--- src/rtl/sb_pkg.sv ---
// ---------------------------------------------------------------------------
// sb_pkg
// Shared sizing constants and the entry type for the store buffer.
//   SB_DEPTH    number of buffered stores (power of 2, >= 2)
//   SB_ADDR_W   CPU byte-address width
//   SB_DATA_W   data word width
//   sb_entry_t  {valid, word_addr, data} for one pending store
// ---------------------------------------------------------------------------
package sb_pkg;
    localparam int SB_DEPTH   = 4;
    localparam int SB_ADDR_W  = 32;
    localparam int SB_DATA_W  = 32;
    localparam int SB_PTR_W   = $clog2(SB_DEPTH);
    localparam int SB_WADDR_W = SB_ADDR_W - 2;

    typedef struct packed {
        logic                  valid;
        logic [SB_WADDR_W-1:0] word_addr;
        logic [SB_DATA_W-1:0]  data;
    } sb_entry_t;
endpackage

--- src/rtl/store_buffer_if.sv ---
// ---------------------------------------------------------------------------
// store_buffer_if
// CPU-side request/response signals and data-memory port of the store buffer.
//   master : the environment (CPU datapath + data memory)
//   slave  : the store buffer
// CPU side : cpu_addr, cpu_wdata, cpu_memwrite, cpu_memread, flush -> buffer
//            cpu_rdata, stall, busy                                -> CPU
// Mem side : mem_addr, mem_wdata, mem_memwrite, mem_memread        -> memory
//            mem_rdata (async read data)                           -> buffer
// ---------------------------------------------------------------------------
interface store_buffer_if;
    import sb_pkg::*;

    logic [SB_ADDR_W-1:0] cpu_addr;
    logic [SB_DATA_W-1:0] cpu_wdata;
    logic                 cpu_memwrite;
    logic                 cpu_memread;
    logic                 flush;
    logic [SB_DATA_W-1:0] cpu_rdata;
    logic                 stall;
    logic                 busy;
    logic [SB_ADDR_W-1:0] mem_addr;
    logic [SB_DATA_W-1:0] mem_wdata;
    logic                 mem_memwrite;
    logic                 mem_memread;
    logic [SB_DATA_W-1:0] mem_rdata;

    modport master (
        output cpu_addr, cpu_wdata, cpu_memwrite, cpu_memread, flush, mem_rdata,
        input  cpu_rdata, stall, busy, mem_addr, mem_wdata, mem_memwrite, mem_memread
    );

    modport slave (
        input  cpu_addr, cpu_wdata, cpu_memwrite, cpu_memread, flush, mem_rdata,
        output cpu_rdata, stall, busy, mem_addr, mem_wdata, mem_memwrite, mem_memread
    );
endinterface

--- src/rtl/sb_match.sv ---
// ---------------------------------------------------------------------------
// sb_match
// Combinational DEPTH-way word-address compare against the pending entries.
//   entries    in   pending store entries
//   exclude    in   one-hot mask of entries to ignore (head while it drains)
//   word_addr  in   word index of the current CPU access
//   hit        out  some valid, non-excluded entry matches
//   onehot     out  one-hot index of the matching entry
// Coalescing guarantees at most one valid entry per word address.
// ---------------------------------------------------------------------------
module sb_match
    import sb_pkg::*;
(
    input  sb_entry_t             entries [SB_DEPTH],
    input  logic [SB_DEPTH-1:0]   exclude,
    input  logic [SB_WADDR_W-1:0] word_addr,
    output logic                  hit,
    output logic [SB_DEPTH-1:0]   onehot
);
    always_comb begin
        onehot = '0;
        for (int i = 0; i < SB_DEPTH; i++) begin
            onehot[i] = entries[i].valid && !exclude[i] &&
                        (entries[i].word_addr == word_addr);
        end
    end

    assign hit = |onehot;
endmodule

--- src/rtl/store_buffer.sv ---
// ---------------------------------------------------------------------------
// store_buffer
// Write buffer between the CPU datapath and word-addressed data memory.
// Holds up to SB_DEPTH stores in a circular FIFO, coalesces repeat stores
// to a pending word, forwards pending data to loads in the same cycle, and
// drains lazily (memory port idle, buffer full, or flush).
//   clock  in   single clock, all state on posedge
//   reset  in   synchronous, active-high; pending stores are discarded
//   bus    slave modport of store_buffer_if (CPU side + memory port)
// ---------------------------------------------------------------------------
module store_buffer
    import sb_pkg::*;
(
    input  logic           clock,
    input  logic           reset,
    store_buffer_if.slave  bus
);
    localparam logic [SB_PTR_W:0] COUNT_FULL = (SB_PTR_W+1)'(SB_DEPTH);

    sb_entry_t             entries [SB_DEPTH];
    logic [SB_PTR_W-1:0]   head;
    logic [SB_PTR_W-1:0]   tail;
    logic [SB_PTR_W:0]     count;
    logic [SB_PTR_W:0]     count_next;
    logic                  flushing;

    logic                  stall;
    logic                  we_eff;
    logic                  re_eff;
    logic                  drain;
    logic                  enq;
    logic [SB_DEPTH-1:0]   exclude;
    logic [SB_WADDR_W-1:0] word_addr;
    logic                  hit;
    logic [SB_DEPTH-1:0]   hit_onehot;
    logic [SB_PTR_W-1:0]   hit_idx;

    assign word_addr = bus.cpu_addr[SB_ADDR_W-1:2];

    // Reset gates every memory-facing strobe so discarded stores never
    // reach memory during the reset cycle.
    assign stall  = !reset && flushing && (bus.cpu_memwrite || bus.cpu_memread);
    assign we_eff = !reset && bus.cpu_memwrite && !stall;
    // A store wins over a simultaneous load.
    assign re_eff = !reset && bus.cpu_memread && !bus.cpu_memwrite && !stall;
    assign drain  = !reset && (count != '0) && !re_eff &&
                    (flushing || (count == COUNT_FULL) || !we_eff);

    // A draining head must not absorb a coalesced store: its old data is
    // already on the memory port this cycle.
    assign exclude = drain ? ({{(SB_DEPTH-1){1'b0}}, 1'b1} << head) : '0;

    sb_match u_match (
        .entries   (entries),
        .exclude   (exclude),
        .word_addr (word_addr),
        .hit       (hit),
        .onehot    (hit_onehot)
    );

    always_comb begin
        hit_idx = '0;
        for (int i = 0; i < SB_DEPTH; i++) begin
            if (hit_onehot[i]) hit_idx = hit_idx | SB_PTR_W'(i);
        end
    end

    assign enq = we_eff && !hit;

    always_comb begin
        count_next = count;
        if (enq && !drain)      count_next = count + 1'b1;
        else if (!enq && drain) count_next = count - 1'b1;
    end

    assign bus.stall        = stall;
    assign bus.busy         = !reset && (count != '0);
    assign bus.mem_memwrite = drain;
    assign bus.mem_memread  = re_eff;
    assign bus.mem_addr     = drain ? {entries[head].word_addr, 2'b00} : bus.cpu_addr;
    assign bus.mem_wdata    = drain ? entries[head].data : '0;
    assign bus.cpu_rdata    = !re_eff ? '0 :
                              hit     ? entries[hit_idx].data : bus.mem_rdata;

    always_ff @(posedge clock) begin
        if (reset) begin
            head     <= '0;
            tail     <= '0;
            count    <= '0;
            flushing <= 1'b0;
            for (int i = 0; i < SB_DEPTH; i++) entries[i].valid <= 1'b0;
        end else begin
            if (drain) begin
                entries[head].valid <= 1'b0;
                head                <= head + 1'b1;
            end
            // When full, tail == head: the enqueue below overrides the
            // valid clear of the draining head.
            if (we_eff) begin
                if (hit) begin
                    entries[hit_idx].data <= bus.cpu_wdata;
                end else begin
                    entries[tail] <= '{valid: 1'b1, word_addr: word_addr, data: bus.cpu_wdata};
                    tail          <= tail + 1'b1;
                end
            end
            count    <= count_next;
            flushing <= (flushing || (bus.flush && (count != '0))) && (count_next != '0);
        end
    end
endmodule

--- src/flat_wrapper.sv ---
// flat-port wrapper written by rule: the top's interface ports become plain ports
module store_buffer_flat import sb_pkg::*;
  (clock, reset, bus_cpu_addr, bus_cpu_wdata, bus_cpu_memwrite, bus_cpu_memread, bus_flush, bus_mem_rdata, bus_cpu_rdata, bus_stall, bus_busy, bus_mem_addr, bus_mem_wdata, bus_mem_memwrite, bus_mem_memread);
  store_buffer_if bus_i ();
  input  logic clock;
  input  logic reset;
  input wire logic [$bits(bus_i.cpu_addr)-1:0] bus_cpu_addr;
  input wire logic [$bits(bus_i.cpu_wdata)-1:0] bus_cpu_wdata;
  input wire logic [$bits(bus_i.cpu_memwrite)-1:0] bus_cpu_memwrite;
  input wire logic [$bits(bus_i.cpu_memread)-1:0] bus_cpu_memread;
  input wire logic [$bits(bus_i.flush)-1:0] bus_flush;
  input wire logic [$bits(bus_i.mem_rdata)-1:0] bus_mem_rdata;
  output wire logic [$bits(bus_i.cpu_rdata)-1:0] bus_cpu_rdata;
  output wire logic [$bits(bus_i.stall)-1:0] bus_stall;
  output wire logic [$bits(bus_i.busy)-1:0] bus_busy;
  output wire logic [$bits(bus_i.mem_addr)-1:0] bus_mem_addr;
  output wire logic [$bits(bus_i.mem_wdata)-1:0] bus_mem_wdata;
  output wire logic [$bits(bus_i.mem_memwrite)-1:0] bus_mem_memwrite;
  output wire logic [$bits(bus_i.mem_memread)-1:0] bus_mem_memread;
  assign bus_i.cpu_addr = bus_cpu_addr;
  assign bus_i.cpu_wdata = bus_cpu_wdata;
  assign bus_i.cpu_memwrite = bus_cpu_memwrite;
  assign bus_i.cpu_memread = bus_cpu_memread;
  assign bus_i.flush = bus_flush;
  assign bus_i.mem_rdata = bus_mem_rdata;
  assign bus_cpu_rdata = bus_i.cpu_rdata;
  assign bus_stall = bus_i.stall;
  assign bus_busy = bus_i.busy;
  assign bus_mem_addr = bus_i.mem_addr;
  assign bus_mem_wdata = bus_i.mem_wdata;
  assign bus_mem_memwrite = bus_i.mem_memwrite;
  assign bus_mem_memread = bus_i.mem_memread;
  store_buffer u_core (.clock(clock), .reset(reset), .bus(bus_i));
endmodule
--- config.mk ---
export PLATFORM = asap7
export DESIGN_NAME = store_buffer_flat
export DESIGN_NICKNAME = d
export VERILOG_FILES = /design/src/rtl/sb_pkg.sv /design/src/rtl/store_buffer_if.sv /design/src/rtl/sb_match.sv /design/src/rtl/store_buffer.sv /design/src/flat_wrapper.sv
export SDC_FILE = /design/constraint.sdc
export NUM_CORES = 1
export LEC_CHECK = 0
export BUFFER_PORTS_ARGS = -buffer_cell BUFx2_ASAP7_75t_R
export CAP_MARGIN = 40
export CORE_ASPECT_RATIO = 1.75
export CORE_MARGIN = 1
export CORE_UTILIZATION = 35
export CORNER = TC
export DETAILED_ROUTE_END_ITERATION = 8
export HOLD_SLACK_MARGIN = 5.0
export MAX_ROUTING_LAYER = M5
export PLACE_DENSITY_LB_ADDON = 0.08
export SKIP_CTS_REPAIR_TIMING = 1
export SLEW_MARGIN = 20
export SYNTH_ARGS = -nofsm -noshare
export SYNTH_HDL_FRONTEND = slang
export SYNTH_HIERARCHICAL = 1
export SYNTH_MINIMUM_KEEP_SIZE = 0
export SYNTH_SLANG_ARGS = --single-unit
--- constraint.sdc ---
# times in ps, capacitances in fF
create_clock -name clock -period 850 [get_ports clock]
set_input_delay 170 -clock clock [delete_from_list [all_inputs] [get_ports clock]]
set_output_delay 170 -clock clock [all_outputs]
set_load 3 [all_outputs]
==> impl.org, run 1 <==
** Worst setup path
- Endpoint of the worst-slack reg-to-reg timing path :: u_core/entries[240]
- CP max stage cell :: DFFHQNx1_ASAP7_75t_R
- The critical path in this run is classified as flop to output port.
- Reg-to-reg slack, setup :: 185 ps
- End point of the critical path :: bus_cpu_rdata[11]
- Arrival time at the worst endpoint :: 650 ps
- Of all nets on the critical path, the largest fanout is 16.
- Critical Path RT :: 680 ps
- The signal on the critical path passes through NAND2x1, AO21x1, NAND3x2, INVx2, AND3x2, INVx1, OA211x2, NAND2x1, OR4x1, NOR3x2, INVx1, BUFx3, AO21x1, OA21x2, OAI21x1, OA211x2, BUFx2.
- The critical path starts at u_core/flushing.
- The worst setup path is launched from a flop.
- The largest single stage delay on the critical path is 90 ps.
- Depth of the worst register-to-register path :: 17
- The worst register-to-register path begins at u_core/flushing.
- Critical path capture point type :: output port

** Clock tree
- Clk sinks :: 260
- TritonCTS clock tree :: done
- CTS built an H-tree with a depth of 1.
- TritonCTS created 15 clock buffers.
- After clock tree synthesis, the clock-pin slew on the worst setup and hold paths is 18 ps.
- Cell at the root of the clock tree :: BUFx8_ASAP7_75t_R
- Insertion delay to the later sink of the worst-skew pair :: 85 ps
- The longest clock path from root to sink contains 3 buffers.

** Timing
- In the final timing run, aggregate negative setup slack is 0 ps.
- Max-slew violations :: 0
- In this run the tightest slew margin relative to its limit is 31.0%.
- Number of failing setup endpoints in the final timing report :: 0
- Final period demand of the worst path :: 820 ps
- Post-Route Skew :: 8.51 ps
- Period utilization :: 96.5%
- Based on the critical path, the design can be clocked at up to 1220 MHz.
- Unrepaired setup endpoints after global routing :: false
- At the pin with the least slew margin, the transition time is 221 ps.
- The hold violation total from the final report was 0.
- Setup slack after layout :: 30.0 ps

** Logic synthesis
- Synth warnings :: 34
- Avg Inst Size Synth :: 0.119 µm²
- The cell count after synthesis came out at 1936.
- Synthesis produced a netlist with a net count of 2037.
- The cell area that synthesis handed to floorplanning was 230 µm².

** Cells and area
- Summing all multi-input logic gate instances after layout gives 131 µm².
- In the final design database the tool counted 2153 nets.
- The repair_antennas step left the layout with diodes totalling 0.
- Cells with a size suffix above 1 make up 36.7% of the layout.
- Register area :: 75.9 µm²
- The area growth from synthesis to layout is 9.40%.
- Layout filler cell count :: 3319

** Floorplan
- Area of the die :: 768 µm²
- The die is 21.4 µm wide.
- Area of the core :: 652 µm²
- For this configuration, the core starts out at a cell density of 35.3%.
- # IOs :: 201
- Cell row count :: 125
- Die height :: 35.9 µm

** Pwr
- Cell internal power was estimated by the tool at 1190 µW.
- Sequential cells account for 40.4% of the total power.
- Share of power burned in combinational logic :: 44.3%
- Worst vdd rail ir drop :: 1830 µV
- Sw power :: 626 µW
- For this design the ratio of total power to cell area is 7230 nW/µm².
- The clock network burns 15.2% of the power.
- Leakage power total :: 0.225 µW
- Switching portion of total power :: 34.4%

** Routing
- Antenna Violating Nets Remaining :: 0
- Detailed routing inserted a total of 16900 vias.
- After the first detailed-routing iteration, the DRC count stood at 347.
- DR WL/cell :: 2.86 µm
- DRC Markers :: 0
- Mean number of vias per cell :: 7.34
- WL final :: 6610 µm
- The first detailed-routing pass took 4 iterations.

** Min path
- Path class of the lowest-slack min-delay path :: flop to flop

** Global routing
- Overall global routing resource usage :: 13.1%
- Global route overflow :: 0
- The number of global-route vias before repair is 15300.
- The first global-routing pass estimated 9490 µm of wire.
- Pin count of the biggest net entering global routing :: 129

** Job
- Number of max-cap violations :: 0

** Placed design
- Place WS :: 38.2 ps
- The HPWL after detailed placement is 4570 µm.
- The congestion estimate from routability-driven global placement came to 0.610.
- Number of port buffers :: 200

** Run status
- Status :: completed
## critical path, delay by kind of cell (launching register included)
family	cells	cell delay, ps
and+or+nand+nor	6	153
DFF	1	90
AOI/OAI and AO/OA	6	169
buffers and inverters	5	143
## worst min path at each step
stage | startpoint | endpoint | slack [ps] | cells after the start
5_1_grt | u_core/entries[62] | u_core/entries[62] | 70 | 2
2_1_floorplan | u_core/entries[62] | u_core/entries[62] | 65 | 2
4_1_cts | u_core/entries[62] | u_core/entries[62] | 68 | 2
3_5_place_dp | u_core/entries[62] | u_core/entries[62] | 68 | 2
6_report | u_core/entries[62] | u_core/entries[62] | 68 | 2
3_3_place_gp | u_core/entries[62] | u_core/entries[62] | 68 | 2
## state kept, by name, summed over array words and instances, names as in the netlist
| register | flops |
|---|---|
| u_core/entries | 252 |
| u_core/count | 3 |
| u_core/head | 2 |
| u_core/tail | 2 |
| u_core/flushing | 1 |
## per-stage QoR
step / cell area, µm² / util, % / cells / total power, µW / hold WS (ps)
floorplan: 230 / - / 1936 / 1410 / 65.3
global placement: 244 / 37.4 / 2279 / 1540 / 68.2
detailed placement: 245 / 37.5 / 2282 / 1550 / 67.9
CTS: 251 / 38.4 / 2307 / 1820 / 68.1
global route: 252 / 38.6 / 2310 / 1880 / 70.0
finish: 252 / 38.6 / 2310 / 1820 / 68.0
## per-layer routing
layer / routed length [µm] / up-vias / GRT usage, %
M7: 0 / - / -
M6: 0 / 0 / -
M5: 144 / 0 / 1.70
M4: 369 / 94 / 1.65
M3: 3530 / 712 / 23.1
M2: 2570 / 9451 / 21.5
M1: - / 6692 / -
## layout make-up
class | instances | area share [%]
Clock buffer | 24 | 2.37
Clock inverter | 1 | 0.0405
Inverter | 253 | 4.41
Multi-Input combinational cell | 1279 | 51.8
Sequential cell | 260 | 30.1
Tap cell | 250 | 2.90
Timing Repair Buffer | 243 | 8.30
## cells in the final DEF, fill, tap and decap left out, types with 15 or more instances in the layout
| cell | count |
|---|---|
| BUFx2_ASAP7_75t_R | 201 |
| BUFx16f_ASAP7_75t_R | 15 |
| AND2x2_ASAP7_75t_R | 68 |
| BUFx3_ASAP7_75t_R | 19 |
| XOR2x2_ASAP7_75t_R | 57 |
| INVx1_ASAP7_75t_R | 250 |
| OA211x2_ASAP7_75t_R | 161 |
| NOR2x1_ASAP7_75t_R | 226 |
| DFFHQNx1_ASAP7_75t_R | 258 |
| AO21x1_ASAP7_75t_R | 321 |
| AO221x1_ASAP7_75t_R | 18 |
| OA21x2_ASAP7_75t_R | 124 |
| NAND2x1_ASAP7_75t_R | 131 |
| AO21x2_ASAP7_75t_R | 30 |
| BUFx6f_ASAP7_75t_R | 16 |
| XNOR2x2_ASAP7_75t_R | 18 |
| OAI21x1_ASAP7_75t_R | 36 |
## power groups by stage
stage / combinational, µW / clock (µW) / sequential, µW
floorplan: 679 / 0 / 731
global placement: 790 / 0 / 750
detailed placement: 798 / 0 / 749
CTS: 802 / 282 / 736
global route: 844 / 291 / 745
finish: 807 / 277 / 736
Power figures use the tool's default switching activity.
==> inputs of run 2 (changes only) <==
ABC_AREA = 1   (was default)
CORE_UTILIZATION = 24   (was 35)
clock period = 730 ps   (was 850 ps; I/O delays follow)
==> run 2 against run 1 <==
Compared with the run above:
- via count is 1.5% higher
- total power increased by 5.7%
- sequential power increased by 4.8%
- sequential share of layout area shrank 1.5 points
- combinational power fell by 2%
- clock power grew 30%
- highest routed layer unchanged
- first-iteration DRC count down 15%
- clock-buffer cell count did not move
- flip-flop and latch count unchanged
- utilization decreased by 11 points
==> impl.org, run 2 <==
** Run status
- The flow ran to the end, and the final reports show no timing, DRC or antenna violations.

** Cells and area
- At the end of the flow, the number of nets in the layout was 2311.
- Biggest registers after layout :: u_core/entries x252, u_core/count x3
- The register with the most flip-flops in the layout has 252 of them.
- Most common cell after layout, fill and taps aside :: INVx1_ASAP7_75t_R
- Layout filler cell count :: 4556
- The area growth from synthesis to layout is 13.2%.
- More flip-flops sit in one register than any other, and that register is u_core/entries.
- Share of post-route cells with drive strength above 1 :: 31.0%
- Final core utilization :: 27.4%
- The number of antenna diodes in the final layout is 0.
- Most frequent cells in the layout :: INVx1_ASAP7_75t_R (326), NOR2x1_ASAP7_75t_R (321), DFFHQNx1_ASAP7_75t_R (259), AO21x1_ASAP7_75t_R (252), OA21x2_ASAP7_75t_R (200)
- Multi-input gate area in the final layout :: 132 µm²
- Across the whole layout, storage elements account for 75.8 µm².

** Logic synthesis
- Share of Yosys cell area claimed by the top area cell type :: 32.4%
- By area, the combinational part of the netlist is dominated by compound AO/OA/AOI/OAI gates.
- Largest cells by area after synthesis :: DFFHQNx1_ASAP7_75t_R (32%), NOR2x1_ASAP7_75t_R (12%), AO21x1_ASAP7_75t_R (9.5%), OA21x2_ASAP7_75t_R (8.7%), INVx1_ASAP7_75t_R (6.2%)
- A synthesized cell averages 0.114 µm².
- The synthesized design contains 260 register bits.
- The synthesized design spends more area on one cell type than any other, namely DFFHQNx1_ASAP7_75t_R.
- Sequential cells were found to cover 32.4% of the synthesized design area.
- In the post-synthesis netlist, the cell with the most instances is INVx1_ASAP7_75t_R.
- Synth warnings :: 34
- Most instantiated cells after synthesis :: INVx1_ASAP7_75t_R (333), NOR2x1_ASAP7_75t_R (323), DFFHQNx1_ASAP7_75t_R (260), AO21x1_ASAP7_75t_R (255), OA21x2_ASAP7_75t_R (200)
- Of the total synthesized cell area, the portion taken by XOR and XNOR cells is 3.44%.
- Summing the areas of all fa, ha and maj instances in the mapped netlist gives 0% of the synthesized area.
- Syn Inst Count :: 2048
- Fraction of registers with async set or reset after synthesis :: 0%
- Synthesis produced a netlist with a net count of 2149.
- Count of distinct cell types in the synthesized netlist :: 33
- Area fraction in compound gates after synthesis :: 30.3%
- Simple-gate share of the synthesized area :: 22.5%
- In this run the cell area of the synthesized design comes to 234 µm².
- For this run, the leading register cell type out of synthesis is DFFHQNx1_ASAP7_75t_R.

** Routing
- Before antenna repair, the detailed router went through 4 iterations.
- WL final :: 7790 µm
- The detailed router finished its first iteration with 295 violations.
- DR WL/cell :: 3.09 µm
- In the routed design, unresolved DRC markers number 0.
- Antenna Violating Nets Remaining :: 0
- Count of vias placed by the detailed router :: 17200
- Mean number of vias per cell :: 6.82

** Worst setup path
- For flop-to-flop paths, the worst setup slack is 124 ps.
- Peak fanout along the critical path :: 19
- Crit Reg-Reg Startpoint :: u_core/flushing
- Counting stages on the worst path, the most repeated cell is NOR2x1_ASAP7_75t_R.
- The worst setup path is launched from an input pin.
- Category of the critical setup timing path :: input pin to output port
- Arrival time at the worst endpoint :: 564 ps
- For this design, the slowest cell found on the critical path is AND3x2_ASAP7_75t_R.
- Cell-by-cell listing of the critical path :: BUFx2, INVx3, NAND2x2, NOR2x1, AOI21x1, AND3x2, NOR2x1, NAND2x1, NOR2x1, NAND2x1, NOR2x1, NAND2x1, NOR2x2, NOR2x2, INVx3, BUFx12f, OA21x2, OA21x2, OR3x1, AND2x2, BUFx3
- The worst setup path is captured at an output port.
- Delay of the slowest cell on the worst path :: 36 ps
- Critical Path RT :: 584 ps
- The endpoint identified for the worst register-to-register timing path is u_core/entries[185].
- Depth of the worst register-to-register path :: 21

** Global routing
- Global routing consumed, over all layers together, 10.7% of the routing resources.
- Global route overflow :: 0
- Number of global-route vias before repair :: 16000
- The first global-routing pass estimated 10800 µm of wire.
- Entering global routing, the biggest net connects 63 pins.

** Pwr
- Worst vdd rail ir drop :: 2060 µV
- The analysis attributes to net switching a power of 681 µW.
- Clock share of power :: 18.7%
- In this run, the combinational gates consume 41.2% of the power.
- Flop pwr share :: 40.1%
- For this design the static power due to leakage is 0.242 µW.
- The internal portion of the total power is 1240 µW.
- Switching portion of total power :: 35.4%
- Power per cell area :: 7260 nW/µm²

** Min path
- Path class of the lowest-slack min-delay path :: flop to flop
- Cell depth of the worst hold path :: 2
- Hold Path Origin :: u_core/entries[49]
- Hold-critical path endpoint :: u_core/entries[49]

** Timing
- For the finished layout, the period the worst path requires is 710 ps.
- Setup violations remaining at the end of the flow were counted as 0.
- On the final layout, the worst clock skew is 8.34 ps.
- Setup slack after layout :: 20.3 ps
- At the pin with the least slew margin, the transition time is 154 ps.
- Number of hold violations in the final report :: 0
- Setup repair after global routing could not meet its margin everywhere.
- Worst hold margin :: 70.5 ps
- Static timing analysis puts the maximum clock frequency at 1410 MHz.
- The final count of pins violating max slew came to 0.
- Period utilization :: 97.2%
- Max-slew headroom at the worst pin :: 51.9%

** Floorplan
- Once the floorplan was initialized, standard cells occupied 24.2% of the core.
- Measured along the x axis, the die boundary spans 25.6 µm.
- After floorplanning, the core was sized to cover 966 µm².
- Die height :: 43.3 µm
- The die covers 1110 µm².
- The initialized floorplan defines 152 standard-cell rows.
- During I/O placement, the number of pins put on the boundary was 201.

** Clock tree
- CTS saw 260 sinks.
- CTS H-tree depth :: 1
- TritonCTS clock tree :: done
- Insertion delay to the later sink of the worst-skew pair :: 89 ps
- Maximum number of buffers from clock root to sink :: 3
- In this run, CTS created clock tree buffers numbering 17.
- Clock slew seen by the registers of the worst setup and hold paths :: 16 ps
- CTS placed an instance of BUFx8_ASAP7_75t_R at the clock tree root.

** Placed design
- Place WS :: 0.726 ps
- Post-detail-place hpwl :: 5590 µm
- During placement, the flow inserted port buffers numbering 200.
- At the end of routability-driven placement, the weighted congestion stood at 0.604.

** Job
- The tool flagged a number of max-cap violations equal to 0.
==> run 2: worst max path at each step <==
stage	endpoint	slack, ps	startpoint
finish	bus_cpu_rdata[5]	20	reset
global route	bus_cpu_rdata[5]	-1	reset
CTS	bus_cpu_rdata[5]	-16	u_core/count[0]
detailed placement	bus_cpu_rdata[5]	0.7	reset
global placement	bus_cpu_rdata[5]	-0.2	reset
floorplan	bus_cpu_rdata[10]	19	reset
==> run 2: critical path: cells and delay by family <==
kind,cells,cell delay (ps)
and+or+nand+nor,13,249
buffers and inverters,5,84
AOI/OAI and AO/OA,3,71
==> run 2: metal layers <==
metal  up-vias  GRT usage, %  wire (µm)
M7           -             -          0
M6           0             -          0
M5           0          1.50        183
M4          92          1.09        329
M3         558          20.1       4380
M2        9616          16.4       2900
M1        6930             -          -
==> run 2: final cells by class <==
type                       count  area share [%]
clock buffer                  24            2.54
clock inverter                 4           0.121
inverter                     358            6.20
multi-input combinational   1301            49.8
sequential                   260            28.6
tap                          304            3.35
timing repair buffer         272            9.37
==> run 2: logic make-up (layout without fill, tap and decap cells) <==
kind of cell    Yosys count  count (layout)
simple gates            584             584
xor+xnor                 49              49
buf+inv                 487             658
flops                   260             260
compound gates          668             668
==> run 2: power groups by stage <==
stage	Clock, µW	Sequential [µW]	Combinational (µW)
3_5_place_dp	0	787	791
4_1_cts	371	772	796
3_3_place_gp	0	787	784
2_1_floorplan	0	777	636
6_report	360	771	792
5_1_grt	382	778	837
==> run 2: stage by stage <==
step | std cells | power (µW) | TNS, ps | cell area [µm²]
after floorplan | 2048 | 1410 | 0 | 234
after global placement | 2479 | 1570 | -0.192 | 253
after detailed placement | 2485 | 1580 | 0 | 255
after CTS | 2513 | 1940 | -369 | 262
after global routing | 2523 | 2000 | -1.35 | 265
final | 2523 | 1920 | 0 | 265
==> inputs of run 3 (changes only) <==
ABC_CLOCK_PERIOD_IN_PS = 730   (was default)
PLACE_DENSITY_LB_ADDON = default   (was 0.08)
==> run 3 against run 2 <==
Compared with the run above:
- via count decreased by 0.31%
- clock power decreased by 2%
- non-clock buffer count decreased by 6
- critical endpoint is now bus_cpu_rdata[24]
- highest routed layer unchanged
- critical path depth decreased by 1
- utilization decreased by 0.22 points
- first-iteration DRC count increased by 19%
- register-to-register slack improved by 23 ps
- combinational power decreased by 2.8%
- setup slack got worse by 8.5 ps
- total power decreased by 1.6%
- flip-flop and latch count unchanged
- worst hold slack improved by 0.085 ps
==> impl.org, run 3 (same netlist as run 2, synthesis figures left out) <==
** Clock tree
- The cell sitting at the root of the clock tree is a BUFx8_ASAP7_75t_R.
- At the later pin of the worst-skew pair, clock insertion delay measures 89 ps.
- CTS built an H-tree with a depth of 1.
- Maximum number of buffers from clock root to sink :: 3
- Clk sinks :: 260
- After clock tree synthesis, the clock-pin slew on the worst setup and hold paths is 18 ps.
- TritonCTS clock tree :: done
- In this run, CTS created clock tree buffers numbering 16.

** Min path
- The path class of the tightest hold or removal check is flop to flop.

** Timing
- Post-Route Skew :: 8.85 ps
- Max-slew headroom at the worst pin :: 42.7%
- Setup violations remaining at the end of the flow were counted as 0.
- Period utilization :: 98.4%
- Max-slew violations :: 0
- Least-Margin Pin Slew :: 183 ps
- Final hold analysis gives a worst-case slack of 70.6 ps.
- Number of hold violations in the final report :: 0
- Final period demand of the worst path :: 718 ps
- Unrepaired setup endpoints after global routing :: false
- Static timing analysis puts the maximum clock frequency at 1390 MHz.

** Placed design
- Routability cong. :: 0.645
- Total placed cells including tap cells :: 2478
- Input and output buffers added on the ports amount to 200.
- Detailed placement finished with a half-perimeter wire length of 4740 µm.
- Summing all placed instances gives a cell area of 254 µm².

** Pwr
- Flop pwr share :: 40.7%
- Net switching is 35.1% of the power.
- Leakage power total :: 0.235 µW
- Sw power :: 664 µW
- The clock network burns 18.6% of the power.
- In this run, the combinational gates consume 40.7% of the power.
- Cell internal power was estimated by the tool at 1230 µW.
- VDD sags by at most 2320 µV.
- Power per cell area :: 7200 nW/µm²

** Worst setup path
- Measured in cells, the most critical reg-to-reg path has a length of 21.
- Crit Reg-Reg Startpoint :: u_core/flushing
- STA classifies the critical path startpoint as an input pin.
- Critical Path RT :: 584 ps
- End point of the critical path :: bus_cpu_rdata[24]
- Arrival time at the worst endpoint :: 572 ps
- Reg-to-reg slack, setup :: 147 ps
- Category of the critical setup timing path :: input pin to output port
- The worst register-to-register path ends at u_core/entries[78].
- Along the worst path, the maximum fanout reaches 31.
- Launching element of the worst setup path :: reset
- STA classifies the critical path endpoint as an output port.

** Routing
- DRC Markers :: 0
- Mean number of vias per cell :: 6.81
- Drt first pass iters :: 4
- DR WL/cell :: 2.60 µm
- Detailed routing inserted a total of 17100 vias.
- Initial detailed-routing violation count :: 351
- WL final :: 6550 µm
- In this run the remaining antenna-violating nets after routing total 0.

** Floorplan
- The die is 25.6 µm wide.
- The initial utilization of the core area, before any placement, comes to 24.2%.
- Die height :: 43.3 µm
- The die covers 1110 µm².
- The core region is 966 µm².
- The initialized floorplan defines 152 standard-cell rows.
- 201 I/O pins were placed.

** Cells and area
- Number of flip-flops in the largest register :: 252
- Counting flops per register, the top entry is u_core/entries.
- Biggest registers after layout :: u_core/entries x252, u_core/count x3
- The area growth from synthesis to layout is 12.3%.
- Post-route cell area :: 263 µm²
- Non-filler cells in the finished layout :: 2517
- The repair_antennas step left the layout with diodes totalling 0.
- Layout filler cell count :: 4439
- Post-layout net count :: 2304
- In the final layout, the share of cells above drive strength 1 is 30.8%.
- Most common cell after layout, fill and taps aside :: INVx1_ASAP7_75t_R
- Most frequent cells in the layout :: INVx1_ASAP7_75t_R (327), NOR2x1_ASAP7_75t_R (321), DFFHQNx1_ASAP7_75t_R (259), AO21x1_ASAP7_75t_R (252)

** Job
- The tool flagged a number of max-cap violations equal to 0.

** Run status
- The flow ran to the end, and the final reports show no timing, DRC or antenna violations.

** Global routing
- Global Route M4 Usage :: 1.35%
- Most utilized layer in the global route result :: M3
- The first global-routing pass estimated 9330 µm of wire.
- For this run, global-route usage on M3 was measured as 15.6%.
- Entering global routing, the biggest net connects 63 pins.
- For this run, global-route usage on M2 was measured as 14.5%.
- Overall global routing resource usage :: 8.96%
- Number of global-route vias before repair :: 15700
- The total overflow left after global routing is 0.
==> run 3: layout make-up <==
class	instances	area, µm²	share of cell area (%)
tap	304	8.86	3.37
clock buffer	23	6.44	2.45
inverter	358	16.4	6.23
clock inverter	5	0.729	0.277
multi-input combinational	1301	132	50.2
sequential	260	75.8	28.8
timing repair buffer	266	22.7	8.62
==> run 3: how the worst min path moves through the flow <==
stage	start	end	slack (ps)	depth (start not counted)
after CTS	u_core/entries[37]	u_core/entries[37]	70	2
after global placement	u_core/entries[42]	u_core/entries[42]	70	2
after detailed placement	u_core/entries[37]	u_core/entries[37]	70	2
final	u_core/entries[37]	u_core/entries[37]	71	2
after global routing	bus_flush	u_core/flushing	69	3
after floorplan	u_core/entries[35]	u_core/entries[35]	68	2
==> run 3: through the flow <==
stage               setup TNS, ps  worst slack (ps)  total power (µW)  util [%]
floorplan                       0              19.1              1410         -
global placement            -7.53             -3.42              1550      26.2
detailed placement          -14.8             -3.80              1550      26.2
CTS                          -125             -8.80              1890      27.0
global route                    0              1.43              1960      27.2
finish                          0              11.9              1890      27.2
==> run 3: routing by layer <==
layer	routed length (µm)	vias up
M3	3390	730
M2	2490	9411
M6	0	0
M7	0	-
M5	191	0
M4	476	86
M1	-	6915
==> run 3: power by group through the flow <==
stage	clock network (µW)	logic (µW)	registers [µW]
floorplan	0	636	777
global placement	0	761	785
detailed placement	0	761	785
CTS	358	765	770
global route	373	807	776
finish	352	770	770
==> run 3: worst max-delay path, cell delays in order <==
cell                 delay (ps)
BUFx2_ASAP7_75t_R            18
INVx3_ASAP7_75t_R            14
NAND2x2_ASAP7_75t_R          14
NOR2x1_ASAP7_75t_R           16
AOI21x1_ASAP7_75t_R          30
AND3x2_ASAP7_75t_R           38
NOR2x1_ASAP7_75t_R           13
NAND2x1_ASAP7_75t_R          13
NOR2x1_ASAP7_75t_R           12
NAND2x1_ASAP7_75t_R          15
NOR2x1_ASAP7_75t_R           14
NAND2x1_ASAP7_75t_R          19
NOR2x2_ASAP7_75t_R           21
NOR2x2_ASAP7_75t_R           18
INVx3_ASAP7_75t_R            16
BUFx12f_ASAP7_75t_R          25
OA21x2_ASAP7_75t_R           35
OR3x1_ASAP7_75t_R            30
AND2x2_ASAP7_75t_R           20
BUFx2_ASAP7_75t_R            23
